The PDK used here is ASAP7 with modified .lib files: the timing, capacitance and power values were changed, while the .lef, .gds and wire RC files are unchanged. All results below are for the modified .lib, and differ from what the original PDK gives.

<file path="src/rtl/muldiv_pkg.sv">
// Shared definitions for the iterative RV32M multiply/divide unit:
// funct3 encodings, FSM state type and operand-signedness helper.
package muldiv_pkg;

  localparam logic [2:0] F3_MUL    = 3'b000;
  localparam logic [2:0] F3_MULH   = 3'b001;
  localparam logic [2:0] F3_MULHSU = 3'b010;
  localparam logic [2:0] F3_MULHU  = 3'b011;
  localparam logic [2:0] F3_DIV    = 3'b100;
  localparam logic [2:0] F3_DIVU   = 3'b101;
  localparam logic [2:0] F3_REM    = 3'b110;
  localparam logic [2:0] F3_REMU   = 3'b111;

  typedef enum logic [1:0] {
    S_IDLE = 2'd0,
    S_CALC = 2'd1,
    S_DONE = 2'd2
  } state_t;

  // is_rs2=0 asks about op1, is_rs2=1 about op2; MULHSU is signed on op1 only.
  function automatic logic is_signed_op(input logic [2:0] f3, input logic is_rs2);
    if (is_rs2)
      return (f3 == F3_MUL) || (f3 == F3_MULH) || (f3 == F3_DIV) || (f3 == F3_REM);
    else
      return (f3 != F3_MULHU) && (f3 != F3_DIVU) && (f3 != F3_REMU);
  endfunction

endpackage

</file>
<file path="src/rtl/muldiv_step.sv">
// One radix-2 iteration: shift-add multiply step or restoring divide step.
// acc = product high half / partial remainder, low = multiplier / dividend-quotient.
module muldiv_step #(
  parameter int XLEN = 32
) (
  input  logic            i_div,
  input  logic [XLEN-1:0] i_acc,
  input  logic [XLEN-1:0] i_low,
  input  logic [XLEN-1:0] i_opnd,
  output logic [XLEN-1:0] o_acc,
  output logic [XLEN-1:0] o_low
);

  logic [XLEN:0]   w_sum;
  logic [XLEN:0]   w_shift;
  logic [XLEN-1:0] w_diff;
  logic            w_ge;

  assign w_sum   = {1'b0, i_acc} + (i_low[0] ? {1'b0, i_opnd} : {(XLEN+1){1'b0}});
  assign w_shift = {i_acc, i_low[XLEN-1]};
  assign w_ge    = (w_shift >= {1'b0, i_opnd});
  // When w_ge holds the true difference is below the divisor, so XLEN bits suffice.
  assign w_diff  = w_shift[XLEN-1:0] - i_opnd;

  always_comb begin
    o_acc = w_sum[XLEN:1];
    o_low = {w_sum[0], i_low[XLEN-1:1]};
    if (i_div) begin
      o_acc = w_ge ? w_diff : w_shift[XLEN-1:0];
      o_low = {i_low[XLEN-2:0], w_ge};
    end
  end

endmodule

</file>
<file path="src/rtl/muldiv_unit.sv">
// Iterative RV32M multiply/divide unit: magnitude datapath with sign fix-up,
// valid/ready handshake, divide-by-zero / overflow fast paths and flush.
module muldiv_unit
  import muldiv_pkg::*;
#(
  parameter int XLEN = 32
) (
  input  logic            clk_i,
  input  logic            rst_i,
  input  logic            valid_i,
  output logic            ready_o,
  input  logic [2:0]      funct3_i,
  input  logic [XLEN-1:0] op1_i,
  input  logic [XLEN-1:0] op2_i,
  input  logic            flush_i,
  output logic            valid_o,
  output logic [XLEN-1:0] result_o,
  output logic            busy_o
);

  localparam int CNT_W = $clog2(XLEN) + 1;

  state_t            r_state;
  state_t            w_state_next;
  logic [2:0]        r_f3;
  logic [XLEN-1:0]   r_acc;
  logic [XLEN-1:0]   r_low;
  logic [XLEN-1:0]   r_opnd;
  logic [CNT_W-1:0]  r_cnt;
  logic              r_neg_q;
  logic              r_neg_r;
  logic [XLEN-1:0]   r_result;

  logic              w_s1;
  logic              w_s2;
  logic [XLEN-1:0]   w_abs1;
  logic [XLEN-1:0]   w_abs2;
  logic              w_accept;
  logic              w_div0;
  logic              w_ovf;
  logic              w_fast;
  logic [XLEN-1:0]   w_fast_res;
  logic              w_last;
  logic [XLEN-1:0]   w_acc_next;
  logic [XLEN-1:0]   w_low_next;
  logic [2*XLEN-1:0] w_prod_fix;
  logic [XLEN-1:0]   w_quo_fix;
  logic [XLEN-1:0]   w_rem_fix;
  logic [XLEN-1:0]   w_final;

  assign w_s1     = is_signed_op(funct3_i, 1'b0) & op1_i[XLEN-1];
  assign w_s2     = is_signed_op(funct3_i, 1'b1) & op2_i[XLEN-1];
  assign w_abs1   = w_s1 ? -op1_i : op1_i;
  assign w_abs2   = w_s2 ? -op2_i : op2_i;
  assign w_accept = (r_state == S_IDLE) & valid_i & ~flush_i;
  assign w_div0   = funct3_i[2] & (op2_i == '0);
  assign w_ovf    = funct3_i[2] & is_signed_op(funct3_i, 1'b1)
                  & (op1_i == {1'b1, {(XLEN-1){1'b0}}}) & (&op2_i);
  assign w_fast   = w_div0 | w_ovf;
  assign w_last   = (r_state == S_CALC) & (r_cnt == CNT_W'(1));

  // funct3[1] separates REM/REMU from DIV/DIVU within the divide group.
  always_comb begin
    w_fast_res = funct3_i[1] ? {XLEN{1'b0}} : op1_i;
    if (w_div0)
      w_fast_res = funct3_i[1] ? op1_i : {XLEN{1'b1}};
  end

  muldiv_step #(.XLEN(XLEN)) u_step (
    .i_div  (r_f3[2]),
    .i_acc  (r_acc),
    .i_low  (r_low),
    .i_opnd (r_opnd),
    .o_acc  (w_acc_next),
    .o_low  (w_low_next)
  );

  assign w_prod_fix = r_neg_q ? -{w_acc_next, w_low_next} : {w_acc_next, w_low_next};
  assign w_quo_fix  = r_neg_q ? -w_low_next : w_low_next;
  assign w_rem_fix  = r_neg_r ? -w_acc_next : w_acc_next;

  always_comb begin
    w_final = w_rem_fix;
    case (r_f3)
      F3_MUL:                       w_final = w_prod_fix[XLEN-1:0];
      F3_MULH, F3_MULHSU, F3_MULHU: w_final = w_prod_fix[2*XLEN-1:XLEN];
      F3_DIV, F3_DIVU:              w_final = w_quo_fix;
      default:                      w_final = w_rem_fix;
    endcase
  end

  always_ff @(posedge clk_i or posedge rst_i) begin
    if (rst_i) r_state <= S_IDLE;
    else       r_state <= w_state_next;
  end

  always_comb begin
    w_state_next = r_state;
    case (r_state)
      S_IDLE:  if (w_accept) w_state_next = w_fast ? S_DONE : S_CALC;
      S_CALC:  if (w_last)   w_state_next = S_DONE;
      S_DONE:  w_state_next = S_IDLE;
      default: w_state_next = S_IDLE;
    endcase
    if (flush_i) w_state_next = S_IDLE;
  end

  always_ff @(posedge clk_i or posedge rst_i) begin
    if (rst_i) begin
      r_f3     <= '0;
      r_acc    <= '0;
      r_low    <= '0;
      r_opnd   <= '0;
      r_cnt    <= '0;
      r_neg_q  <= 1'b0;
      r_neg_r  <= 1'b0;
      r_result <= '0;
    end else if (w_accept) begin
      r_f3    <= funct3_i;
      r_acc   <= '0;
      r_low   <= w_abs1;
      r_opnd  <= w_abs2;
      r_cnt   <= CNT_W'(XLEN);
      r_neg_q <= w_s1 ^ w_s2;
      r_neg_r <= w_s1;
      if (w_fast) r_result <= w_fast_res;
    end else if ((r_state == S_CALC) && !flush_i) begin
      r_acc <= w_acc_next;
      r_low <= w_low_next;
      r_cnt <= r_cnt - CNT_W'(1);
      if (w_last) r_result <= w_final;
    end
  end

  assign ready_o  = (r_state == S_IDLE);
  assign busy_o   = ~ready_o;
  assign valid_o  = (r_state == S_DONE);
  assign result_o = r_result;

endmodule

</file>
<file path="config.mk">
export PLATFORM = asap7
export DESIGN_NAME = muldiv_unit
export DESIGN_NICKNAME = d
export VERILOG_FILES = /design/src/rtl/muldiv_pkg.sv /design/src/rtl/muldiv_step.sv /design/src/rtl/muldiv_unit.sv
export SDC_FILE = /design/constraint.sdc
export NUM_CORES = 1
export LEC_CHECK = 0
export BC_NLDM_LIB_FILES = /design/modified/asap7sc7p5t_AO_RVT_FF_nldm_211120.lib /design/modified/asap7sc7p5t_INVBUF_RVT_FF_nldm_220122.lib /design/modified/asap7sc7p5t_OA_RVT_FF_nldm_211120.lib /design/modified/asap7sc7p5t_SIMPLE_RVT_FF_nldm_211120.lib /design/modified/asap7sc7p5t_SEQ_RVT_FF_nldm_220123.lib
export CAP_MARGIN = 30
export CELL_PAD_IN_SITES_DETAIL_PLACEMENT = 0
export CELL_PAD_IN_SITES_GLOBAL_PLACEMENT = 2
export CORE_ASPECT_RATIO = 1.2
export CORE_MARGIN = 1
export CORE_UTILIZATION = 43
export CORNER = BC
export CTS_CLUSTER_SIZE = 8
export DETAILED_ROUTE_END_ITERATION = 8
export DONT_BUFFER_PORTS = 1
export PLACE_DENSITY = 0.88
export SYNTH_ARGS = -nofsm -noshare
export SYNTH_HDL_FRONTEND = slang
export SYNTH_HIERARCHICAL = 1
export SYNTH_MINIMUM_KEEP_SIZE = 0
export SYNTH_SLANG_ARGS = --single-unit
</file>
<file path="constraint.sdc">
# times in ps, capacitances in fF
create_clock -name clk_i -period 710 [get_ports clk_i]
set_input_delay 0 -clock clk_i [delete_from_list [all_inputs] [get_ports clk_i]]
set_output_delay 0 -clock clk_i [all_outputs]
set_load 2 [all_outputs]
</file>
<file path="asap7_excerpts/config.mk">
# Some lines of asap7/config.mk
# A value set with ?= is a default, which the design's own settings replace.
export DONT_USE_CELLS          = *x1p*_ASAP7* *xp*_ASAP7*
export DONT_USE_CELLS          += SDF* ICG*
export IO_PLACER_H             ?= M4
export IO_PLACER_V             ?= M5
export PLACE_DENSITY ?= 0.60
export MIN_ROUTING_LAYER       ?= M2
export MIN_CLK_ROUTING_LAYER   ?= M4
export MAX_ROUTING_LAYER       ?= M7
</file>
<file path="asap7_excerpts/tech.lef">
# Some lines of asap7/lef/asap7_tech_1x_201209.lef
LAYER M2
  TYPE ROUTING ;
  DIRECTION HORIZONTAL ;
  WIDTH 0.018 ;
  PITCH 0.045 0.036 ;
END M2
LAYER M3
  TYPE ROUTING ;
  DIRECTION VERTICAL ;
  PITCH 0.036 ;
  WIDTH 0.018 ;
END M3
LAYER M4
  TYPE ROUTING ;
  DIRECTION HORIZONTAL ;
  PITCH 0.048 ;
  WIDTH 0.024 ;
END M4
LAYER M5
  TYPE ROUTING ;
  DIRECTION VERTICAL ;
  PITCH 0.048 ;
  WIDTH 0.024 ;
END M5
LAYER M6
  TYPE ROUTING ;
  DIRECTION HORIZONTAL ;
  PITCH 0.064 ;
  WIDTH 0.032 ;
END M6
LAYER M7
  TYPE ROUTING ;
  DIRECTION VERTICAL ;
  PITCH 0.064 ;
  WIDTH 0.032 ;
  TYPE ROUTING ;
  DIRECTION VERTICAL ;
END M7
# Some lines of asap7/lef/asap7sc7p5t_28_R_1x_220121a.lef
SITE asap7sc7p5t
  CLASS CORE ;
  SIZE 0.054 BY 0.270 ;
END asap7sc7p5t
</file>
<file path="asap7_excerpts/setRC.tcl">
# Some lines of asap7/setRC.tcl
# kohm/um and fF/um, for estimates until the routed wires are extracted.
set_layer_rc -layer M2 -resistance 4.62311E-02 -capacitance 1.84542E-01
set_layer_rc -layer M3 -resistance 3.63251E-02 -capacitance 1.53955E-01
set_layer_rc -layer M4 -resistance 2.03083E-02 -capacitance 1.89434E-01
set_layer_rc -layer M5 -resistance 1.93005E-02 -capacitance 1.71593E-01
set_layer_rc -layer M6 -resistance 1.18619E-02 -capacitance 1.76146E-01
set_layer_rc -layer M7 -resistance 1.25311E-02 -capacitance 1.47030E-01
set_wire_rc -signal -resistance 3.23151E-02 -capacitance 1.73323E-01
set_wire_rc -clock -resistance 5.13971E-02 -capacitance 1.44549E-01
</file>
<file path="asap7_excerpts/modified/cells.lib">
/* Modified .lib (not the original ASAP7 values) */
/* An excerpt, not the whole library; the values are the modified ones that the flow read. It holds,
   for a selection of cell families, the type with the most instances after synthesis (run 1). It
   also covers part of the worst setup path after synthesis (run 1). Delay tables are given for some
   arcs of that path, cut to the rows and columns near its slews and loads. Where several tables fit
   an arc's edges, the slowest sets its delay; tables that set no delay on this path are left out.
   The other tables are samples, cut to their first index points. All files have the units and
   conditions of the first. Everything else is left out. */
/* /design/modified/asap7sc7p5t_AO_RVT_FF_nldm_211120.lib (modified) */
library (asap7sc7p5t_AO_RVT_FF_nldm_211120) {
  delay_model : table_lookup;
  capacitive_load_unit (1,ff);
  leakage_power_unit : "1pW";
  time_unit : "1ps";
  voltage_unit : "1V";
  nom_voltage : 0.77;
  lu_table_template (delay_template_7x7_x1) {
    variable_1 : input_net_transition;
    variable_2 : total_output_net_capacitance;
  }
  cell (AO21x1_ASAP7_75t_R) {
    area : 0.08748;
    leakage_power () {
      value : 50.0292;
    }
    pin (Y) {
      direction : output;
      function : "(A1 * A2) + (B)";
      max_capacitance : 46.08;
    }
    pin (A1) {
      direction : input;
      capacitance : 0.607608;
      rise_capacitance : 0.607608;
      fall_capacitance : 0.599365;
    }
    pin (A2) {
      direction : input;
      capacitance : 0.62149;
      rise_capacitance : 0.62149;
      fall_capacitance : 0.621321;
    }
    pin (B) {
      direction : input;
      capacitance : 0.621774;
      rise_capacitance : 0.614282;
      fall_capacitance : 0.621774;
    }
  }
  cell (AOI221x1_ASAP7_75t_R) {
    area : 0.20412;
    pin (Y) {
      direction : output;
      function : "(!A1 * !B1 * !C) + (!A1 * !B2 * !C) + (!A2 * !B1 * !C) + (!A2 * !B2 * !C)";
      max_capacitance : 46.08;
      timing () {
        related_pin : "A2";
        timing_sense : negative_unate;
        timing_type : combinational;
        when : "(A1 * !B1 * !B2 * !C)";
        cell_fall (delay_template_7x7_x1) {
          index_1 ("5, 10, 20");
          index_2 ("2.88, 5.76");
          values ( \
            "25.6811, 39.7042", \
            "26.8304, 40.8607", \
            "29.141, 43.1935" \
          );
        }
      }
    }
    pin (A1) {
      direction : input;
      capacitance : 0.95615;
      rise_capacitance : 0.93943;
      fall_capacitance : 0.95615;
    }
    pin (A2) {
      direction : input;
      capacitance : 0.911115;
      rise_capacitance : 0.901334;
      fall_capacitance : 0.911115;
    }
    pin (B1) {
      direction : input;
      capacitance : 0.958497;
      rise_capacitance : 0.94322;
      fall_capacitance : 0.958497;
    }
    pin (B2) {
      direction : input;
      capacitance : 0.918454;
      rise_capacitance : 0.909389;
      fall_capacitance : 0.918454;
    }
    pin (C) {
      direction : input;
      capacitance : 0.934274;
      rise_capacitance : 0.934274;
      fall_capacitance : 0.933123;
    }
  }
}
/* /design/modified/asap7sc7p5t_INVBUF_RVT_FF_nldm_220122.lib (modified) */
library (asap7sc7p5t_INVBUF_RVT_FF_nldm_211120) {
  lu_table_template (delay_template_7x7_x1) {
    variable_1 : input_net_transition;
    variable_2 : total_output_net_capacitance;
  }
  cell (BUFx2_ASAP7_75t_R) {
    area : 0.0729;
    leakage_power () {
      value : 64.3642;
    }
    pin (Y) {
      direction : output;
      function : "A";
      max_capacitance : 92.16;
      timing () {
        related_pin : "A";
        timing_sense : positive_unate;
        timing_type : combinational;
        cell_fall (delay_template_7x7_x1) {
          index_1 ("20, 40");
          index_2 ("5.76, 11.52");
          values ( \
            "29.2436, 37.5899", \
            "35.3095, 43.7653" \
          );
        }
      }
    }
    pin (A) {
      direction : input;
      capacitance : 0.721303;
      rise_capacitance : 0.721303;
      fall_capacitance : 0.720883;
    }
  }
  cell (INVx1_ASAP7_75t_R) {
    area : 0.04374;
    leakage_power () {
      value : 15.6558;
    }
    pin (Y) {
      direction : output;
      function : "!A";
      max_capacitance : 46.08;
      timing () {
        related_pin : "A";
        timing_sense : negative_unate;
        timing_type : combinational;
        cell_fall (delay_template_7x7_x1) {
          index_1 ("5, 10");
          index_2 ("1.44, 2.88, 5.76");
          values ( \
            "7.97349, 12.1617, 20.499", \
            "9.92089, 14.2121, 22.4682" \
          );
        }
      }
    }
    pin (A) {
      direction : input;
      capacitance : 0.738413;
      rise_capacitance : 0.738372;
      fall_capacitance : 0.738413;
    }
  }
}
/* /design/modified/asap7sc7p5t_OA_RVT_FF_nldm_211120.lib (modified) */
library (asap7sc7p5t_OA_RVT_FF_nldm_211120) {
  lu_table_template (delay_template_7x7_x1) {
    variable_1 : input_net_transition;
    variable_2 : total_output_net_capacitance;
  }
  cell (OA21x2_ASAP7_75t_R) {
    area : 0.10206;
    leakage_power () {
      value : 85.243;
    }
    pin (Y) {
      direction : output;
      function : "(A1 * B) + (A2 * B)";
      max_capacitance : 92.16;
      timing () {
        related_pin : "A2";
        timing_sense : positive_unate;
        timing_type : combinational;
        cell_fall (delay_template_7x7_x1) {
          index_1 ("5, 10, 20, 40");
          index_2 ("1.44, 2.88, 5.76");
          values ( \
            "12.6681, 14.5319, 17.6245", \
            "13.7159, 15.5414, 18.6313", \
            "15.9658, 17.8002, 20.8831", \
            "19.4837, 21.3945, 24.552" \
          );
        }
      }
    }
    pin (A1) {
      direction : input;
      capacitance : 0.921352;
      rise_capacitance : 0.909079;
      fall_capacitance : 0.921352;
    }
    pin (A2) {
      direction : input;
      capacitance : 0.96625;
      rise_capacitance : 0.96625;
      fall_capacitance : 0.966147;
    }
    pin (B) {
      direction : input;
      capacitance : 0.948118;
      rise_capacitance : 0.948118;
      fall_capacitance : 0.937585;
    }
  }
}
/* /design/modified/asap7sc7p5t_SIMPLE_RVT_FF_nldm_211120.lib (modified) */
library (asap7sc7p5t_SIMPLE_RVT_FF_nldm_250407) {
  lu_table_template (delay_template_7x7) {
    variable_1 : input_net_transition;
    variable_2 : total_output_net_capacitance;
  }
  power_lut_template (power_template_7x7) {
    variable_1 : input_transition_time;
    variable_2 : total_output_net_capacitance;
  }
  cell (AND2x2_ASAP7_75t_R) {
    area : 0.08748;
    cell_leakage_power : 31.0724;
    leakage_power () {
      value : 31.0724;
    }
    pin (Y) {
      direction : output;
      function : "(A * B)";
      max_capacitance : 92.16;
      timing () {
        related_pin : "B";
        timing_sense : positive_unate;
        timing_type : combinational;
        cell_rise (delay_template_7x7) {
          index_1 ("5, 10, 20");
          index_2 ("1.44, 2.88");
          values ( \
            "10.3323, 12.1154", \
            "11.3653, 13.1406", \
            "13.2585, 15.033" \
          );
        }
      }
      internal_power () {
        related_pin : "B";
        rise_power (power_template_7x7) {
          index_1 ("5, 10, 20");
          index_2 ("1.44, 2.88");
          values ( \
            "0.392682, 0.405795", \
            "0.386745, 0.398207", \
            "0.379272, 0.386362" \
          );
        }
      }
    }
    pin (A) {
      direction : input;
      capacitance : 0.797393;
      rise_capacitance : 0.797393;
      fall_capacitance : 0.781473;
    }
    pin (B) {
      direction : input;
      capacitance : 0.813586;
      rise_capacitance : 0.812356;
      fall_capacitance : 0.813586;
    }
  }
  cell (FAx1_ASAP7_75t_R) {
    area : 0.20412;
    pin (CON) {
      direction : output;
      function : "(!A * !B) + (!A * !CI) + (!B * !CI)";
      max_capacitance : 46.08;
      timing () {
        related_pin : "CI";
        timing_sense : negative_unate;
        timing_type : combinational;
        when : "(A * !B)";
        cell_fall (delay_template_7x7) {
          index_1 ("20, 40, 80");
          index_2 ("1.44, 2.88, 5.76");
          values ( \
            "17.7657, 23.5197, 34.8676", \
            "22.4864, 29.2497, 40.781", \
            "28.4305, 37.3438, 51.7491" \
          );
        }
      }
    }
    pin (SN) {
      direction : output;
      function : "(A * B * !CI) + (A * !B * CI) + (!A * B * CI) + (!A * !B * !CI)";
      max_capacitance : 46.08;
    }
    pin (A) {
      direction : input;
      capacitance : 2.63583;
      rise_capacitance : 2.63583;
      fall_capacitance : 2.63341;
    }
    pin (B) {
      direction : input;
      capacitance : 2.89215;
      rise_capacitance : 2.88794;
      fall_capacitance : 2.89215;
    }
    pin (CI) {
      direction : input;
      capacitance : 2.13016;
      rise_capacitance : 2.12726;
      fall_capacitance : 2.13016;
    }
  }
  cell (MAJx2_ASAP7_75t_R) {
    area : 0.13122;
    cell_leakage_power : 86.049;
    leakage_power () {
      value : 86.049;
    }
    pin (Y) {
      direction : output;
      function : "(A * B) + (A * C) + (B * C)";
      max_capacitance : 92.16;
    }
    pin (A) {
      direction : input;
      capacitance : 0.851515;
      rise_capacitance : 0.851515;
      fall_capacitance : 0.85112;
    }
    pin (B) {
      direction : input;
      capacitance : 1.6134;
      rise_capacitance : 1.59915;
      fall_capacitance : 1.6134;
    }
    pin (C) {
      direction : input;
      capacitance : 1.38941;
      rise_capacitance : 1.38612;
      fall_capacitance : 1.38941;
    }
  }
  cell (NAND2x1_ASAP7_75t_R) {
    area : 0.08748;
    cell_leakage_power : 51.116;
    leakage_power () {
      value : 51.116;
    }
    pin (Y) {
      direction : output;
      function : "(!A) + (!B)";
      max_capacitance : 46.08;
      timing () {
        related_pin : "B";
        timing_sense : negative_unate;
        timing_type : combinational;
        cell_rise (delay_template_7x7) {
          index_1 ("20, 40, 80");
          index_2 ("0.72, 1.44, 2.88");
          values ( \
            "11.2517, 14.3808, 19.3366", \
            "14.9293, 19.0288, 25.5348", \
            "20.4396, 25.8375, 34.3663" \
          );
        }
      }
    }
    pin (A) {
      direction : input;
      capacitance : 1.32715;
      rise_capacitance : 1.32715;
      fall_capacitance : 1.28573;
    }
    pin (B) {
      direction : input;
      capacitance : 1.32908;
      rise_capacitance : 1.3271;
      fall_capacitance : 1.32908;
    }
  }
  cell (NOR2x1_ASAP7_75t_R) {
    area : 0.08748;
    cell_leakage_power : 21.1015;
    leakage_power () {
      value : 21.1015;
    }
    pin (Y) {
      direction : output;
      function : "(!A * !B)";
      max_capacitance : 46.08;
      timing () {
        related_pin : "A";
        timing_sense : negative_unate;
        timing_type : combinational;
        cell_rise (delay_template_7x7) {
          index_1 ("5, 10, 20");
          index_2 ("0.72, 1.44");
          values ( \
            "4.66781, 5.96741", \
            "5.50625, 6.84733", \
            "6.58643, 8.18536" \
          );
        }
      }
    }
    pin (A) {
      direction : input;
      capacitance : 1.52522;
      rise_capacitance : 1.47385;
      fall_capacitance : 1.52522;
    }
    pin (B) {
      direction : input;
      capacitance : 1.54587;
      rise_capacitance : 1.54587;
      fall_capacitance : 1.54312;
    }
  }
  cell (OR3x1_ASAP7_75t_R) {
    area : 0.08748;
    cell_leakage_power : 30.5788;
    leakage_power () {
      value : 30.5788;
    }
    pin (Y) {
      direction : output;
      function : "(A) + (B) + (C)";
      max_capacitance : 46.08;
    }
    pin (A) {
      direction : input;
      capacitance : 0.830193;
      rise_capacitance : 0.830193;
      fall_capacitance : 0.828633;
    }
    pin (B) {
      direction : input;
      capacitance : 0.778747;
      rise_capacitance : 0.763854;
      fall_capacitance : 0.778747;
    }
    pin (C) {
      direction : input;
      capacitance : 0.82076;
      rise_capacitance : 0.804117;
      fall_capacitance : 0.82076;
    }
  }
  cell (OR4x1_ASAP7_75t_R) {
    area : 0.10206;
    pin (Y) {
      direction : output;
      function : "(A) + (B) + (C) + (D)";
      max_capacitance : 46.08;
      timing () {
        related_pin : "C";
        timing_sense : positive_unate;
        timing_type : combinational;
        cell_fall (delay_template_7x7) {
          index_1 ("5, 10, 20, 40, 80, 160");
          index_2 ("0.72, 1.44, 2.88");
          values ( \
            "20.7591, 23.1515, 27.0562", \
            "21.5007, 23.882, 27.7911", \
            "22.9673, 25.3456, 29.2549", \
            "25.4367, 27.9049, 31.8632", \
            "29.2924, 31.8248, 35.9113", \
            "36.0786, 38.7666, 43.0232" \
          );
        }
      }
    }
    pin (A) {
      direction : input;
      capacitance : 0.834301;
      rise_capacitance : 0.834301;
      fall_capacitance : 0.832333;
    }
    pin (B) {
      direction : input;
      capacitance : 0.779329;
      rise_capacitance : 0.764723;
      fall_capacitance : 0.779329;
    }
    pin (C) {
      direction : input;
      capacitance : 0.777664;
      rise_capacitance : 0.761576;
      fall_capacitance : 0.777664;
    }
    pin (D) {
      direction : input;
      capacitance : 0.800663;
      rise_capacitance : 0.783171;
      fall_capacitance : 0.800663;
    }
  }
  cell (TIEHIx1_ASAP7_75t_R) {
    area : 0.04374;
    cell_leakage_power : 0.380532;
    leakage_power () {
      value : 0.380532;
    }
    pin (H) {
      direction : output;
      function : "1";
    }
  }
  cell (XNOR2x2_ASAP7_75t_R) {
    area : 0.16038;
    cell_leakage_power : 94.1626;
    leakage_power () {
      value : 94.1626;
    }
    pin (Y) {
      direction : output;
      function : "(A * B) + (!A * !B)";
      max_capacitance : 92.16;
      timing () {
        related_pin : "A";
        timing_sense : non_unate;
        timing_type : combinational;
        cell_rise (delay_template_7x7) {
          index_1 ("5, 10");
          index_2 ("1.44, 2.88");
          values ( \
            "21.15, 23.4628", \
            "22.3285, 24.6468" \
          );
        }
      }
      internal_power () {
        related_pin : "B";
        rise_power (power_template_7x7) {
          index_1 ("5, 10, 20");
          index_2 ("1.44, 2.88, 5.76");
          values ( \
            "1.12751, 1.1453, 1.1604", \
            "1.11674, 1.13347, 1.14949", \
            "1.11021, 1.12727, 1.14345" \
          );
        }
      }
    }
    pin (A) {
      direction : input;
      capacitance : 1.09306;
      rise_capacitance : 1.08659;
      fall_capacitance : 1.09306;
    }
    pin (B) {
      direction : input;
      capacitance : 1.02448;
      rise_capacitance : 1.02448;
      fall_capacitance : 0.927399;
    }
  }
}
/* /design/modified/asap7sc7p5t_SEQ_RVT_FF_nldm_220123.lib (modified) */
library (asap7sc7p5t_SEQ_RVT_FF_nldm_220123) {
  lu_table_template (delay_template_7x7) {
    variable_1 : input_net_transition;
    variable_2 : total_output_net_capacitance;
  }
  power_lut_template (passive_power_template_7x1) {
    variable_1 : input_transition_time;
  }
  cell (DFFASRHQNx1_ASAP7_75t_R) {
    area : 0.37908;
    leakage_power () {
      value : 81.9885;
    }
    pin (QN) {
      direction : output;
      function : "IQN";
      max_capacitance : 46.08;
      timing () {
        related_pin : "CLK";
        timing_sense : non_unate;
        timing_type : rising_edge;
        cell_rise (delay_template_7x7) {
          index_1 ("5, 10");
          index_2 ("0.72, 1.44");
          values ( \
            "25.8607, 28.3331", \
            "26.9213, 29.4007" \
          );
        }
      }
    }
    pin (CLK) {
      direction : input;
      capacitance : 0.513215;
      rise_capacitance : 0.513215;
      fall_capacitance : 0.513017;
      internal_power () {
        when : "(!D * !RESETN * !SETN * !QN)";
        rise_power (passive_power_template_7x1) {
          index_1 ("5, 10, 20");
          values ( \
            "0.17394, 0.171423, 0.168985" \
          );
        }
      }
    }
    pin (D) {
      direction : input;
      capacitance : 0.635898;
      rise_capacitance : 0.635898;
      fall_capacitance : 0.632921;
    }
    pin (RESETN) {
      direction : input;
      capacitance : 0.818967;
      rise_capacitance : 0.818967;
      fall_capacitance : 0.816309;
    }
    pin (SETN) {
      direction : input;
      capacitance : 1.18775;
      rise_capacitance : 1.18535;
      fall_capacitance : 1.18775;
    }
    ff (IQN,IQNN) {
      clear : "!SETN";
      clocked_on : "CLK";
      next_state : "!D";
      preset : "!RESETN";
    }
  }
}
</file>
# results with the modified .lib
* After elaboration in Yosys (flattened, before gate mapping)
Cells that the tools add are included.
** Operators by class
- Add/subtract/negate cells :: 8
- $lt $le $gt $ge :: 1
- Eq/ne operators :: 18
- Muxes and demuxes :: 28
- Bitwise logic cells :: 13
- Reductions and logical operators :: 18
** Operators by type and width (number)
- 2-to-1 mux 32 bit :: 19
- negation 32 bit :: 4
- case mux 32 bit (3 select lines) :: 1
- 2-to-1 mux 64 bit :: 1
- negation 64 bit :: 1
- adder 32 x 33 -> 33 bit :: 1
- greater-or-equal comparator 33 x 32 -> 1 bit :: 1
- equality test 32 bit, second input constant :: 1
- zero test 32 bit :: 1
- AND reduction 32 bit :: 1
- subtractor 32 bit :: 1
- equality test 3 bit, second input constant :: 4
- 2-to-1 mux 6 bit :: 2
- bitwise AND 1 bit :: 9
- inequality test 3 bit, second input constant :: 3
- 2-to-1 mux 2 bit :: 4
- equality test 3 x 1 -> 1 bit, second input constant :: 2
- equality test 3 x 2 -> 1 bit, second input constant :: 2
- equality test 6 x 1 -> 1 bit, second input constant :: 1
- zero test 3 bit :: 2
- subtractor 6 x 1 -> 6 bit, second input constant :: 1
- case mux 2 bit (2 select lines) :: 1
- nonzero test 2 bit :: 2
- logical AND 1 bit :: 3
- 15 further kinds :: 18
** Word-level totals
- Register bits after elaboration :: 141
- Input bits :: 71
- Output and inout bits :: 35
- Logic and storage cells :: 95

* Depth between registers and ports, before layout
Gate-level depths: netlist (run 1).
- Depth after elaboration :: 12
- Gate-level depth with buffers :: 27
- Mapped depth without buffers :: 22

* Modules after synthesis
Netlist (run 1), hierarchy kept.
** Modules (own cells, without submodules)
- muldiv_unit :: times used 1, cells an instance 1453, area each 181.521 um2, seq. area each 53.450 um2
- muldiv_step :: times used 1, cells an instance 998, area each 106.201 um2, seq. area each 0.000 um2

* Least setup slack after synthesis (run 1)
OpenSTA, ideal clock, no wires.
- Path kind :: register -> register
- Start :: reg r_low[0]
- End :: reg r_result[26], in the netlist result_o[26]
- Library setup time :: 3.8 ps
- Arrival :: 673.0 ps
- Data required time :: 706.2 ps
- Setup slack :: 33.2 ps
- Stages on the path, launching flop included :: 27
- Path buffers :: 5
- Clock period less this slack :: 676.8 ps
- Cells stage by stage :: DFFASRHQNx1 > INVx1 > BUFx4f > BUFx2 > BUFx3 > BUFx2 > BUFx3 > NAND2x1 > FAx1 > AO21x1 > AO222x2 > AO32x2 > AOI221x1 > NOR2x1 > AOI21x1 > OR3x1 > AND2x2 > XNOR2x2 > AOI221x1 > OR4x1 > OR3x1 > OR4x1 > OR4x1 > OA21x2 > AO21x1 > OR4x1 > OA211x2
** On the way
- Longest elaborated chain between the ends :: 9
- Elaborated cells between the ends (all ways) :: 14
- Those cells by class :: 4 x add/sub; 10 x mux
** RTL lines
- start: declaration :: line muldiv_unit.sv:27 : logic [XLEN-1:0] r_low;
- start signal: assignment :: line muldiv_unit.sv:121 : r_low <= w_abs1;
- start signal: assignment :: line muldiv_unit.sv:129 : r_low <= w_low_next;
- 2-to-1 mux 32 bit * :: line muldiv_step.sv:19 : assign w_sum = {1'b0, i_acc} + (i_low[0] ? {1'b0, i_opnd} : {(XLEN+1){1'b0}});
- adder 32 x 33 -> 33 bit * :: line muldiv_step.sv:19
- 2-to-1 mux 32 bit * :: line muldiv_step.sv:28 : if (i_div) begin
- net w_acc_next[19] :: line muldiv_unit.sv:44 : logic [XLEN-1:0] w_acc_next;
- negation 64 bit or negation 32 bit (tied branches) :: line muldiv_unit.sv:78, muldiv_unit.sv:80
- 2-to-1 mux 64 bit or 2-to-1 mux 32 bit (tied branches) :: line muldiv_unit.sv:78, muldiv_unit.sv:80
- case mux 32 bit (3 select lines) * :: line muldiv_unit.sv:84 : case (r_f3)
- 2-to-1 mux 32 bit * :: line muldiv_unit.sv:131 : if (w_last) r_result <= w_final;
- 2-to-1 mux 32 bit * :: line muldiv_unit.sv:127 : end else if ((r_state == S_CALC) && !flush_i) begin
- 2-to-1 mux 32 bit * :: line muldiv_unit.sv:118 : end else if (w_accept) begin
- end signal: assignment :: line muldiv_unit.sv:126 : if (w_fast) r_result <= w_fast_res;
- end signal: assignment :: line muldiv_unit.sv:131
- end: declaration :: line muldiv_unit.sv:32 : logic [XLEN-1:0] r_result;
Mark *: on every way through the listed nets, which the timed path passes. The rest lies on a longest branch. The select of a mux whose other input is x is not followed.
A chain may end at the register's enable or synchronous reset.

* Final worst setup path (run 1)
- Start :: reg r_low[0]
- End :: reg r_result[23], in the netlist result_o[23]
Same word-level chain as after synthesis.

* Use of the excerpt's cells after synthesis (run 1)
** Cells by type
- INVx1 :: number 260, area of all instances 11.372 um2
- XNOR2x2 :: number 200, area of all instances 32.076 um2
- AND2x2 :: number 196, area of all instances 17.146 um2
- AO21x1 :: number 181, area of all instances 15.834 um2
- BUFx2 :: number 153, area of all instances 11.154 um2
- OA21x2 :: number 144, area of all instances 14.697 um2
- DFFASRHQNx1 :: number 141, area of all instances 53.450 um2
- NAND2x1 :: number 137, area of all instances 11.985 um2
- OR3x1 :: number 116, area of all instances 10.148 um2
- MAJx2 :: number 78, area of all instances 10.235 um2
- OR4x1 :: number 75, area of all instances 7.654 um2
- NOR2x1 :: number 65, area of all instances 5.686 um2
- AOI221x1 :: number 3, area of all instances 0.612 um2
- FAx1 :: number 2, area of all instances 0.408 um2
- TIEHIx1 :: number 1, area of all instances 0.044 um2
- other types (35) :: number 699, area of all instances 85.220 um2
- total :: number 2451, area of all instances 287.722 um2

* Worst setup path after synthesis (run 1), arc by arc
OpenSTA, ideal clock, no wires.
** Start of the path
- Path kind :: register -> register
- Clock arrival at the launching flip-flop :: 0.0 ps
** Arc by arc
- DFFASRHQNx1 :: arc CLK -> QN, edge in and out rise -> rise, input transition 0.0 ps, load 0.74 fF, cell delay 24.9 ps, output arrival 24.9 ps
- INVx1 :: arc A -> Y, edge in and out rise -> fall, input transition 9.5 ps, load 3.62 fF, cell delay 16.1 ps, output arrival 41.0 ps
- BUFx4f :: arc A -> Y, edge in and out fall -> fall, input transition 24.4 ps, load 10.71 fF, cell delay 29.1 ps, output arrival 70.1 ps
- BUFx2 :: arc A -> Y, edge in and out fall -> fall, input transition 20.5 ps, load 9.17 fF, cell delay 34.3 ps, output arrival 104.4 ps
- BUFx3 :: arc A -> Y, edge in and out fall -> fall, input transition 31.0 ps, load 8.83 fF, cell delay 32.0 ps, output arrival 136.4 ps
- BUFx2 :: arc A -> Y, edge in and out fall -> fall, input transition 22.1 ps, load 8.04 fF, cell delay 33.2 ps, output arrival 169.6 ps
- BUFx3 :: arc A -> Y, edge in and out fall -> fall, input transition 27.8 ps, load 8.62 fF, cell delay 30.8 ps, output arrival 200.4 ps
- NAND2x1 :: arc B -> Y, edge in and out fall -> rise, input transition 21.5 ps, load 2.13 fF, cell delay 17.2 ps, output arrival 217.6 ps
- FAx1 :: arc CI -> CON, edge in and out rise -> fall, input transition 32.3 ps, load 3.56 fF, cell delay 29.8 ps, output arrival 247.3 ps
- AO21x1 :: arc B -> Y, edge in and out fall -> fall, input transition 43.4 ps, load 0.55 fF, cell delay 25.5 ps, output arrival 272.9 ps
- AO222x2 :: arc B2 -> Y, edge in and out fall -> fall, input transition 8.6 ps, load 1.59 fF, cell delay 37.9 ps, output arrival 310.8 ps
- AO32x2 :: arc A3 -> Y, edge in and out fall -> fall, input transition 14.0 ps, load 2.63 fF, cell delay 37.6 ps, output arrival 348.4 ps
- [3 not listed]
- OR3x1 :: arc A -> Y, edge in and out rise -> rise, input transition 26.3 ps, load 0.81 fF, cell delay 11.9 ps, output arrival 416.1 ps
- AND2x2 :: arc B -> Y, edge in and out rise -> rise, input transition 6.5 ps, load 1.09 fF, cell delay 10.2 ps, output arrival 426.3 ps
- XNOR2x2 :: arc A -> Y, edge in and out rise -> rise, input transition 5.3 ps, load 0.90 fF, cell delay 20.4 ps, output arrival 446.7 ps
- AOI221x1 :: arc A2 -> Y, edge in and out rise -> fall, input transition 7.5 ps, load 5.01 fF, cell delay 36.6 ps, output arrival 483.3 ps
- OR4x1 :: arc C -> Y, edge in and out fall -> fall, input transition 70.4 ps, load 2.35 fF, cell delay 33.4 ps, output arrival 516.8 ps
- OR3x1 :: arc C -> Y, edge in and out fall -> fall, input transition 15.9 ps, load 5.39 fF, cell delay 29.0 ps, output arrival 545.7 ps
- OR4x1 :: arc D -> Y, edge in and out fall -> fall, input transition 25.6 ps, load 1.77 fF, cell delay 26.9 ps, output arrival 572.7 ps
- OR4x1 :: arc D -> Y, edge in and out fall -> fall, input transition 13.8 ps, load 2.92 fF, cell delay 28.7 ps, output arrival 601.3 ps
- OA21x2 :: arc A2 -> Y, edge in and out fall -> fall, input transition 17.6 ps, load 0.62 fF, cell delay 14.4 ps, output arrival 615.7 ps
- AO21x1 :: arc A2 -> Y, edge in and out fall -> fall, input transition 4.8 ps, load 0.78 fF, cell delay 16.4 ps, output arrival 632.1 ps
- OR4x1 :: arc C -> Y, edge in and out fall -> fall, input transition 9.1 ps, load 0.65 fF, cell delay 21.1 ps, output arrival 653.2 ps
- OA211x2 :: arc C -> Y, edge in and out fall -> fall, input transition 8.0 ps, load 0.63 fF, cell delay 19.8 ps, output arrival 673.0 ps
** At the end point
- Arrival :: 673.0 ps
- Data required time :: 706.2 ps
- Setup slack :: 33.2 ps

# results with the modified .lib
==> results by group, run 1 <==
Synth
  – Synth area leader: DFFASRHQNx1
  – Synth cell types: 50
  – Mapped Area: 288 µm²
  – Synthesized area per cell: 0.117 µm²
  – YS warnings: 33
  – Ys flop type: DFFASRHQNx1
  – Commonest cells post-synth: INVx1 (260), XNOR2x2 (200), AND2x2 (196)
  – Async S/R FF share, synth: 100%
  – Post-Syn Instances: 2,451
  – #FFs+latches synth: 141
  – Most instantiated library cell after synthesis: INVx1
  – Share of the synthesized area in the top cell type: 18.6%
  – Largest cells by area after synthesis: DFFASRHQNx1 (19%), XNOR2x2 (11%), AND2x2 (6.0%)
  – Register area share after synthesis: 18.6%

Clock network
  – H-tree depth: 4
  – CTS Buffer Depth: 2
  – Clk root buf: BUFx8
  – CTS tree: done
  – CTS Hold Bufs: 428
  – Post-CTS resize count: 0
  – CTS clk-pin slew, worst paths: 18 ps
  – Clock Sinks: 141
  – Post-CTS Setup Bufs: 0
  – TritonCTS Buffers: 17
  – Clock Latency Late Sink: 99 ps

STA
  – Final Max Slew Viols: 0
  – Maximum clock rate: 1520 MHz
  – Setup TNS: 0 ps
  – Clock period minus worst slack: 657 ps
  – Worst Skew: 26.9 ps
  – Final Cycle Share: 92.5%
  – Final setup viols: 0
  – Slew HR: 27.9%
  – Slew at the pin with the worst max-slew slack: 231 ps
  – Fin. Hold Viols: 1
  – Unrepaired setup endpoints after global routing: no
  – Worst Hold Slack: -4.04 ps

Worst hold path
  – Worst Hold Class: in2async

Pwr
  – Leakage power: 122 nW
  – P per Cell Area: 10,900 nW/µm²
  – Peak supply drop: 3.36 mV

Detailed routing
  – # DRC: 0
  – Via count: 25,975
  – Post-DRT Antenna Nets: 0
  – DR pass1 iterations: 4
  – Post-DR vias/cell: 8.41
  – Drt initial violations: 668
  – Routed length per instance: 2.98 µm
  – Final Routed Wirelength: 9220 µm

Worst setup path
  – Crit start category: flip-flop
  – CP max FO: 26
  – Critical Path Sink Type: flip-flop
  – Crit Path Category: reg2reg
  – Worst endpoint required time: 782 ps
  – RR Startpoint: r_low[0]$_DFFE_PP0P_
  – Arrival time worst endpoint: 729 ps
  – CP Launch Point: r_low[0]$_DFFE_PP0P_

Final layout
  – Layout cell share with drive strength beyond 1: 46.4%
  – Nets: 2,942
  – Reg area: 53.5 µm²
  – Diode count: 0
  – Multi-input combinational cell area: 207 µm²
  – # fillers: 3,342
  – Area growth from synthesis to final layout: 13.9%
  – Non-filler cells in the finished layout: 3,090

Floorplanning
  – Die ar.: 777 µm²
  – Die Y: 30.3 µm
  – Starting Density: 43.5%
  – Die Width: 25.6 µm
  – Core area: 661 µm²
  – Row count: 104
  – Num ports: 106

Placed design
  – Final GP Congestion: 0.632
  – IO buf count: 0
  – HPWL after DPL: 6550 µm
  – # placed instances: 2,626

Global route
  – Global-route wire length before repair: 13,400 µm
  – Overflow left after global routing: 0
  – Global Route Usage Sum: 14.0%
  – Number of global-route vias before repair: 22,994
  – Largest net degree at the start of global routing: 82

Outcome
  – Failing checks: negative hold slack
  – Outcome: complete, but fails checks

Flow run
  – Max-cap violation count: 0
-- layer usage --
layer  wire [µm]  global-route usage, %  part of all wire [%]  up-vias
M7             0                      0                     0        -
M6             0                      0                     0        0
M5           491                   4.96                   5.3        0
M4           947                   3.54                    10      291
M3          4920                   31.2                    53     1977
M2          2870                   27.9                    31    14445
M1             -                      -                     -     9262
-- logic make-up (layout without fill, tap and decap cells) --
group	after synthesis	count (layout)	synth area share [%]
AOI/OAI and AO/OA	660	660	26.2
xor gates and xnor gates	263	263	14.7
adders and majority gates	80	80	3.70
buffers and inverters	459	750	9.42
DFF	141	141	18.6
other	1	141	0.0152
and+or+nand+nor	847	847	27.4
-- final timing paths --
kind | depth (start not counted) | slack, ps | end
setup / recovery | 24 | 53 | result_o[23]$_DFFE_PP0P_
hold / removal | 5 | -4 | r_low[18]$_DFFE_PP0P_
setup reg to reg | 24 | 53 | result_o[23]$_DFFE_PP0P_
hold reg to reg | 1 | 30 | result_o[5]$_DFFE_PP0P_
max in group asynchronous | 8 | 490 | r_low[9]$_DFFE_PP0P_
min in group clk_i | 8 | 4 | r_opnd[1]$_DFFE_PP0P_
-- through the flow --
| stage | hold WS (ps) | util [%] | setup WS [ps] | total power [mW] | instance area (µm²) |
|---|---|---|---|---|---|
| 6_report | -4.04 | 49.6 | 53.0 | 3.56 | 328 |
| 5_1_grt | 1.80 | 49.6 | 39.0 | 3.66 | 328 |
| 4_1_cts | 0.0883 | 49.5 | 70.2 | 3.52 | 327 |
| 3_5_place_dp | 5.05 | 43.4 | 99.5 | 2.98 | 287 |
| 3_3_place_gp | 4.94 | 43.3 | 103 | 2.98 | 287 |
| 2_1_floorplan | 4.07 | - | 33.2 | 2.74 | 294 |
-- sequential cells by signal, indices dropped and copies added, names as in the netlist --
name / count
r_acc: 32
r_cnt: 6
r_f3: 3
r_low: 32
r_neg_q: 1
r_neg_r: 1
r_opnd: 32
r_state: 2
result_o: 32
-- report_power, final --
group | leakage [nW] | switching (mW) | internal (mW) | total, mW
Clock | 5.13 | 0.203 | 0.212 | 0.415
Sequential | 6.99 | 0.0727 | 0.218 | 0.291
Combinational | 110 | 1.75 | 1.11 | 2.86
Total | 122 | 2.02 | 1.54 | 3.56
-- area by class of cell --
class,count,share of cell area [%]
tie cells,141,1.88
multi-input cells,1850,63.2
clock inverters,13,0.930
well taps,208,1.85
clock buffers,19,1.82
repair buffers,452,10.4
inverters,266,3.61
flip-flops and latches,141,16.3
-- critical path, stage by stage, from the launching register on --
cell         delay [ps]
DFFASRHQNx1          33
INVx3                32
AND2x2               22
NAND2x1              15
FAx1                 33
AO21x1               27
AO222x2              39
AO32x2               39
AOI221x1             28
NOR2x1               14
AOI21x1              22
OR3x1                13
AND2x2               11
XNOR2x2              21
AOI221x1             47
OR4x1                47
OR5x1                43
OR3x1                21
OA21x2               13
XNOR2x2              19
OA211x2              18
AO21x1               19
BUFx2                19
OAI22x1               8
BUFx2                20
-- cell usage in the layout, fill, tap and decap left out, types with 5 or more instances in the layout --
cell type	n
MAJx2	78
AOI211x1	10
NOR3x1	13
AND4x1	42
OA31x2	9
XOR2x2	57
INVx1	256
OAI21x1	37
AOI22x1	11
AO21x1	181
OA211x2	76
AO221x1	34
TIEHIx1	141
OR2x2	47
AO31x2	6
OR4x1	75
BUFx16f	19
AND2x2	196
AND5x1	23
BUFx2	431
NOR2x1	65
BUFx3	15
OAI22x1	8
OR5x1	28
INVx2	7
NAND2x1	137
AO32x1	19
OA21x2	144
XNOR2x1	6
AOI21x1	53
DFFASRHQNx1	141
AND3x1	93
OR3x1	115
AO222x2	5
AO22x1	47
NAND3x1	5
XNOR2x2	200
Note: power is estimated with default switching activity, not from simulation.
==> run 2: changes to the inputs <==
CELL_PAD_IN_SITES_DETAIL_PLACEMENT = 1   (was 0)
CELL_PAD_IN_SITES_GLOBAL_PLACEMENT = 1   (was 2)
CORE_UTILIZATION = 45   (was 43)
PLACE_DENSITY = 0.78   (was 0.88)
# results with the modified .lib
==> results by group, run 2 (same netlist as run 1, synthesis figures left out) <==
Placed design
  – IO buf count: 0
  – Final GP Congestion: 0.625
  – HPWL after DPL: 6630 µm

Worst setup path
  – Arrival time worst endpoint: 734 ps
  – CP bufs+invs: 3
  – Crit start category: flip-flop
  – Slowest stage delay, CP: 65 ps
  – Critical-path top delay cell: BUFx3
  – CP max FO: 73
  – Crit Path Category: reg2reg
  – CP cell instances: INVx3 -> BUFx6f -> BUFx3 -> AND2x2 -> AND3x1 -> OR3x1 -> NAND3x1 -> OR4x2 -> NAND2x2 -> AO21x2 -> AOI21x1 -> AO32x1 -> OR3x2 -> OR4x1 -> OR4x1 -> NOR3x1 -> AO21x1 -> XNOR2x2 -> OA211x2 -> OA211x2 -> OAI22x1
  – Worst endpoint required time: 779 ps
  – Critical Path Sink Type: flip-flop
  – Crit-path leading delay family: simple AND/OR/NAND/NOR gates

Detailed routing
  – Post-DRT Antenna Nets: 0
  – Drt initial violations: 784
  – Routed length per instance: 3.65 µm
  – # DRC: 0
  – Via count: 27,864
  – DR pass1 iterations: 4
  – Post-DR vias/cell: 9.09
  – Final Routed Wirelength: 11,200 µm

Clock network
  – H-tree depth: 4
  – Clock Sinks: 141
  – Clk root buf: BUFx8
  – Post-CTS resize count: 0
  – CTS tree: done
  – Post-CTS Setup Bufs: 0
  – TritonCTS Buffers: 17
  – CTS Buffer Depth: 2
  – CTS clk-pin slew, worst paths: 17 ps
  – CTS Hold Bufs: 410
  – Clock Latency Late Sink: 93 ps

Floorplanning
  – Die Y: 29.7 µm
  – Die Width: 25.1 µm
  – Starting Density: 45.4%
  – Die ar.: 745 µm²
  – Num ports: 106
  – Core area: 634 µm²
  – Row count: 102

STA
  – Clock period minus worst slack: 666 ps
  – Slew at the pin with the worst max-slew slack: 280 ps
  – Setup TNS: 0 ps
  – Maximum clock rate: 1500 MHz
  – Final setup viols: 0
  – Slew HR: 12.6%
  – Final Max Slew Viols: 0
  – Worst Skew: 17.4 ps
  – Unrepaired setup endpoints after global routing: no
  – Fin. Hold Viols: 0
  – Final Cycle Share: 93.8%

Outcome
  – Outcome: finished clean

Global route
  – Overflow left after global routing: 0
  – Largest net degree at the start of global routing: 100
  – Global-route wire length before repair: 15,300 µm
  – Global Route Usage Sum: 16.5%
  – Number of global-route vias before repair: 24,611

Final layout
  – Post-Route Utilization: 51.5%
  – Most frequent cells in the layout: BUFx2 (411), INVx1 (256), XNOR2x2 (200)
  – Nets: 2,923
  – # fillers: 4,510
  – Area growth from synthesis to final layout: 13.4%
  – Most common cell after layout, fill and taps aside: BUFx2
  – Diode count: 0
  – Layout cell share with drive strength beyond 1: 46.0%

Pwr
  – Leakage power: 122 nW
  – P per Cell Area: 11,200 nW/µm²
  – Peak supply drop: 4.29 mV

Worst hold path
  – Worst Hold Class: in2reg

Flow run
  – Max-cap violation count: 0
-- run 2: cell count changes in the layout (fill, tap and decap cells not counted) --
cell,before,now
INVx4,1,3
CKINVDCx8,1,0
INVx6,1,2
INVx8,1,4
BUFx24,1,2
INVx5,3,0
CKINVDCx6p67,4,1
CKINVDCx5p33,1,3
BUFx2,431,411
BUFx6f,4,3
-- run 2: through the flow --
stage	std cells	power, mW	hold slack (ps)	area [µm²]	setup WS, ps
after floorplan	2591	2.74	4.07	294	33.2
after global placement	2620	2.97	4.60	286	107
after detailed placement	2623	3.00	4.71	287	99.7
after CTS	3065	3.52	0.265	326	80.0
after global routing	3067	3.71	1.94	326	40.2
final	3067	3.64	4.31	326	44.2
-- run 2: where the power goes --
| group | total, mW | switching (mW) | internal (mW) | leakage, nW |
|---|---|---|---|---|
| Clock | 0.406 | 0.206 | 0.200 | 4.93 |
| Sequential | 0.305 | 0.0870 | 0.218 | 6.99 |
| Combinational | 2.93 | 1.82 | 1.11 | 110 |
| Total | 3.64 | 2.11 | 1.53 | 122 |
-- run 2: tightest hold or removal path: cells and delay by family --
family | cells | cell delay (ps)
buf+inv | 4 | 67
xor+xnor | 1 | 24
compound gates | 1 | 12
-- run 2: path summary, 6_finish.rpt --
| path | start | to | slack (ps) | cells past startpoint |
|---|---|---|---|---|
| max | r_low[0]$_DFFE_PP0P_ | result_o[31]$_DFFE_PP0P_ | 44 | 21 |
| min | op2_i[15] | r_opnd[15]$_DFFE_PP0P_ | 4 | 6 |
| max reg2reg | r_low[0]$_DFFE_PP0P_ | result_o[31]$_DFFE_PP0P_ | 44 | 21 |
| min reg2reg | result_o[31]$_DFFE_PP0P_ | result_o[31]$_DFFE_PP0P_ | 33 | 1 |
| max in group asynchronous | rst_i | r_acc[11]$_DFFE_PP0P_ | 585 | 8 |
| min in group asynchronous | rst_i | result_o[13]$_DFFE_PP0P_ | 10 | 7 |
-- run 2: area by class of cell --
type | count | area, µm² | area share, %
timing repair buffer | 433 | 33.2 | 10.2
inverter | 266 | 11.8 | 3.63
multi-input combinational | 1850 | 207 | 63.5
clock buffer | 18 | 5.63 | 1.73
clock inverter | 14 | 2.74 | 0.840
tap | 204 | 5.95 | 1.82
tie | 141 | 6.17 | 1.89
sequential | 141 | 53.5 | 16.4
-- run 2: metal layers --
| metal | wire length, µm | GRT usage, % | vias to the layer above |
|---|---|---|---|
| M2 | 3220 | 33.0 | 15376 |
| M3 | 5880 | 36.4 | 2856 |
| M4 | 1490 | 4.63 | 406 |
| M7 | 0 | 0 | - |
| M1 | - | - | 9226 |
| M6 | 0 | 0 | 0 |
| M5 | 608 | 5.86 | 0 |
==> run 3: changes to the inputs <==
CORE_ASPECT_RATIO = 1.75   (was 1.2)
# results with the modified .lib
==> results by group, run 3 (same netlist as run 1, synthesis figures left out) <==
STA
  – Fin. Hold Viols: 0
  – Slew HR: 10.7%
  – Clock period minus worst slack: 644 ps
  – Worst Skew: 10.0 ps
  – Final setup viols: 0
  – Maximum clock rate: 1550 MHz
  – Unrepaired setup endpoints after global routing: no
  – Slew at the pin with the worst max-slew slack: 286 ps
  – Setup TNS: 0 ps
  – Final Max Slew Viols: 0
  – Final Cycle Share: 90.7%

Worst setup path
  – RR Startpoint: r_low[0]$_DFFE_PP0P_
  – Worst R2R End: result_o[23]$_DFFE_PP0P_
  – Crit start category: flip-flop
  – Worst endpoint required time: 783 ps
  – Critical Path Sink Type: flip-flop
  – Critical-path top delay cell: OR4x1
  – Arrival time worst endpoint: 717 ps
  – CP max FO: 28
  – CP cell instances: INVx3 -> AND2x2 -> NAND2x1 -> FAx1 -> AO21x1 -> AO222x2 -> AO32x2 -> AOI221x1 -> NOR2x1 -> AOI21x1 -> OR3x1 -> AND2x2 -> XNOR2x2 -> AOI221x1 -> OR4x1 -> OR5x1 -> OR3x1 -> OA21x2 -> XNOR2x2 -> OA211x2 -> AO21x1 -> OAI22x1 -> BUFx2
  – Reg2Reg Setup Slack: 66 ps
  – Slowest stage delay, CP: 50 ps
  – Reg2Reg Depth: 23
  – Crit Path Category: reg2reg

Final layout
  – # fillers: 4,472
  – Layout cell share with drive strength beyond 1: 45.6%
  – Non-filler cells in the finished layout: 3,085
  – Nets: 2,899
  – Most frequent cells in the layout: BUFx2 (385), INVx1 (256), XNOR2x2 (200)
  – Diode count: 0
  – Post-route cell area: 325 µm²
  – Area growth from synthesis to final layout: 12.8%
  – Most common cell after layout, fill and taps aside: BUFx2

Detailed routing
  – Routed length per instance: 3.56 µm
  – DR pass1 iterations: 4
  – # DRC: 0
  – Final Routed Wirelength: 11,000 µm
  – Post-DR vias/cell: 8.74
  – Drt initial violations: 645
  – Via count: 26,974
  – Post-DRT Antenna Nets: 0

Placed design
  – DP Area: 289 µm²
  – Final GP Congestion: 0.670
  – # placed instances: 2,667
  – IO buf count: 0
  – HPWL after DPL: 7440 µm

Global route
  – Overflow left after global routing: 0
  – Global-route wire length before repair: 15,500 µm
  – Largest net degree at the start of global routing: 63
  – Global Route Usage Sum: 17.0%
  – Number of global-route vias before repair: 25,189

Pwr
  – Peak supply drop: 4.51 mV
  – P per Cell Area: 11,100 nW/µm²
  – Leakage power: 121 nW
  – Power, Total: 3.62 mW

Floorplanning
  – Num ports: 106
  – Starting Density: 45.5%
  – Die ar.: 748 µm²
  – Die Width: 21.1 µm
  – Die Y: 35.5 µm
  – Core area: 633 µm²
  – Row count: 123

Clock network
  – Post-CTS Setup Bufs: 0
  – Clk root buf: BUFx8
  – Clock Latency Late Sink: 88 ps
  – CTS clk-pin slew, worst paths: 15 ps
  – Clock Sinks: 141
  – CTS tree: done
  – CTS Buffer Depth: 2
  – H-tree depth: 4
  – TritonCTS Buffers: 17

Outcome
  – Outcome: finished clean

Worst hold path
  – Worst Hold Class: in2async

Flow run
  – Max-cap violation count: 0
## run 3: worst max-delay path by stage
stage	startpoint	end	depth (start not counted)	slack (ps)
4_1_cts	r_low[0]$_DFFE_PP0P_	result_o[23]$_DFFE_PP0P_	23	80
2_1_floorplan	r_low[0]$_DFFE_PP0P_	result_o[26]$_DFFE_PP0P_	26	33
3_5_place_dp	r_low[0]$_DFFE_PP0P_	result_o[28]$_DFFE_PP0P_	22	97
5_1_grt	r_opnd[12]$_DFFE_PP0P_	result_o[12]$_DFFE_PP0P_	18	59
3_3_place_gp	r_low[0]$_DFFE_PP0P_	result_o[26]$_DFFE_PP0P_	22	105
6_report	r_low[0]$_DFFE_PP0P_	result_o[23]$_DFFE_PP0P_	23	66
## run 3: per-stage QoR
step	setup slack [ps]	hold WS, ps	util (%)
finish	66.1	5.27	51.3
global route	59.2	6.25	51.3
CTS	79.7	0.185	51.3
detailed placement	96.6	5.02	45.6
global placement	105	4.92	45.4
floorplan	33.2	4.07	-
## run 3: power breakdown
part / internal [mW] / leakage [nW] / switching, mW / total (mW)
clock: 0.219 / 5.18 / 0.182 / 0.401
sequential: 0.219 / 6.99 / 0.0831 / 0.302
combinational: 1.11 / 109 / 1.81 / 2.91
total: 1.54 / 121 / 2.07 / 3.62
## run 3: per-layer routing
layer  wire [µm]  global-route usage, %
M7            57                  0.738
M6            10                 0.0992
M5          1100                   11.1
M4           949                   3.15
M3          6050                   40.2
M2          2810                   27.4
## run 3: timing repair
action                                 CTS  global route
gates resized for setup                  0             0
endpoints found under the hold margin  189             0
hold buffers                           385             0
setup endpoints to repair                0             0
## run 3: final cells by class
class / count / area [µm²] / area share (%)
multi-input combinational: 1850 / 207 / 63.8
sequential: 141 / 53.5 / 16.5
timing repair buffer: 409 / 31.4 / 9.69
inverter: 266 / 11.8 / 3.64
tap: 246 / 7.17 / 2.21
clock buffer: 21 / 6.44 / 1.98
tie: 141 / 6.17 / 1.90
clock inverter: 11 / 1.01 / 0.310
## run 3: critical path: cells and delay by family, from the launching register on
kind / cells / cell delay [ps]
compound gates: 10 / 267
flops: 1 / 33
fa+ha+maj: 1 / 34
simple gates: 8 / 191
xor+xnor: 2 / 39
buf+inv: 2 / 56
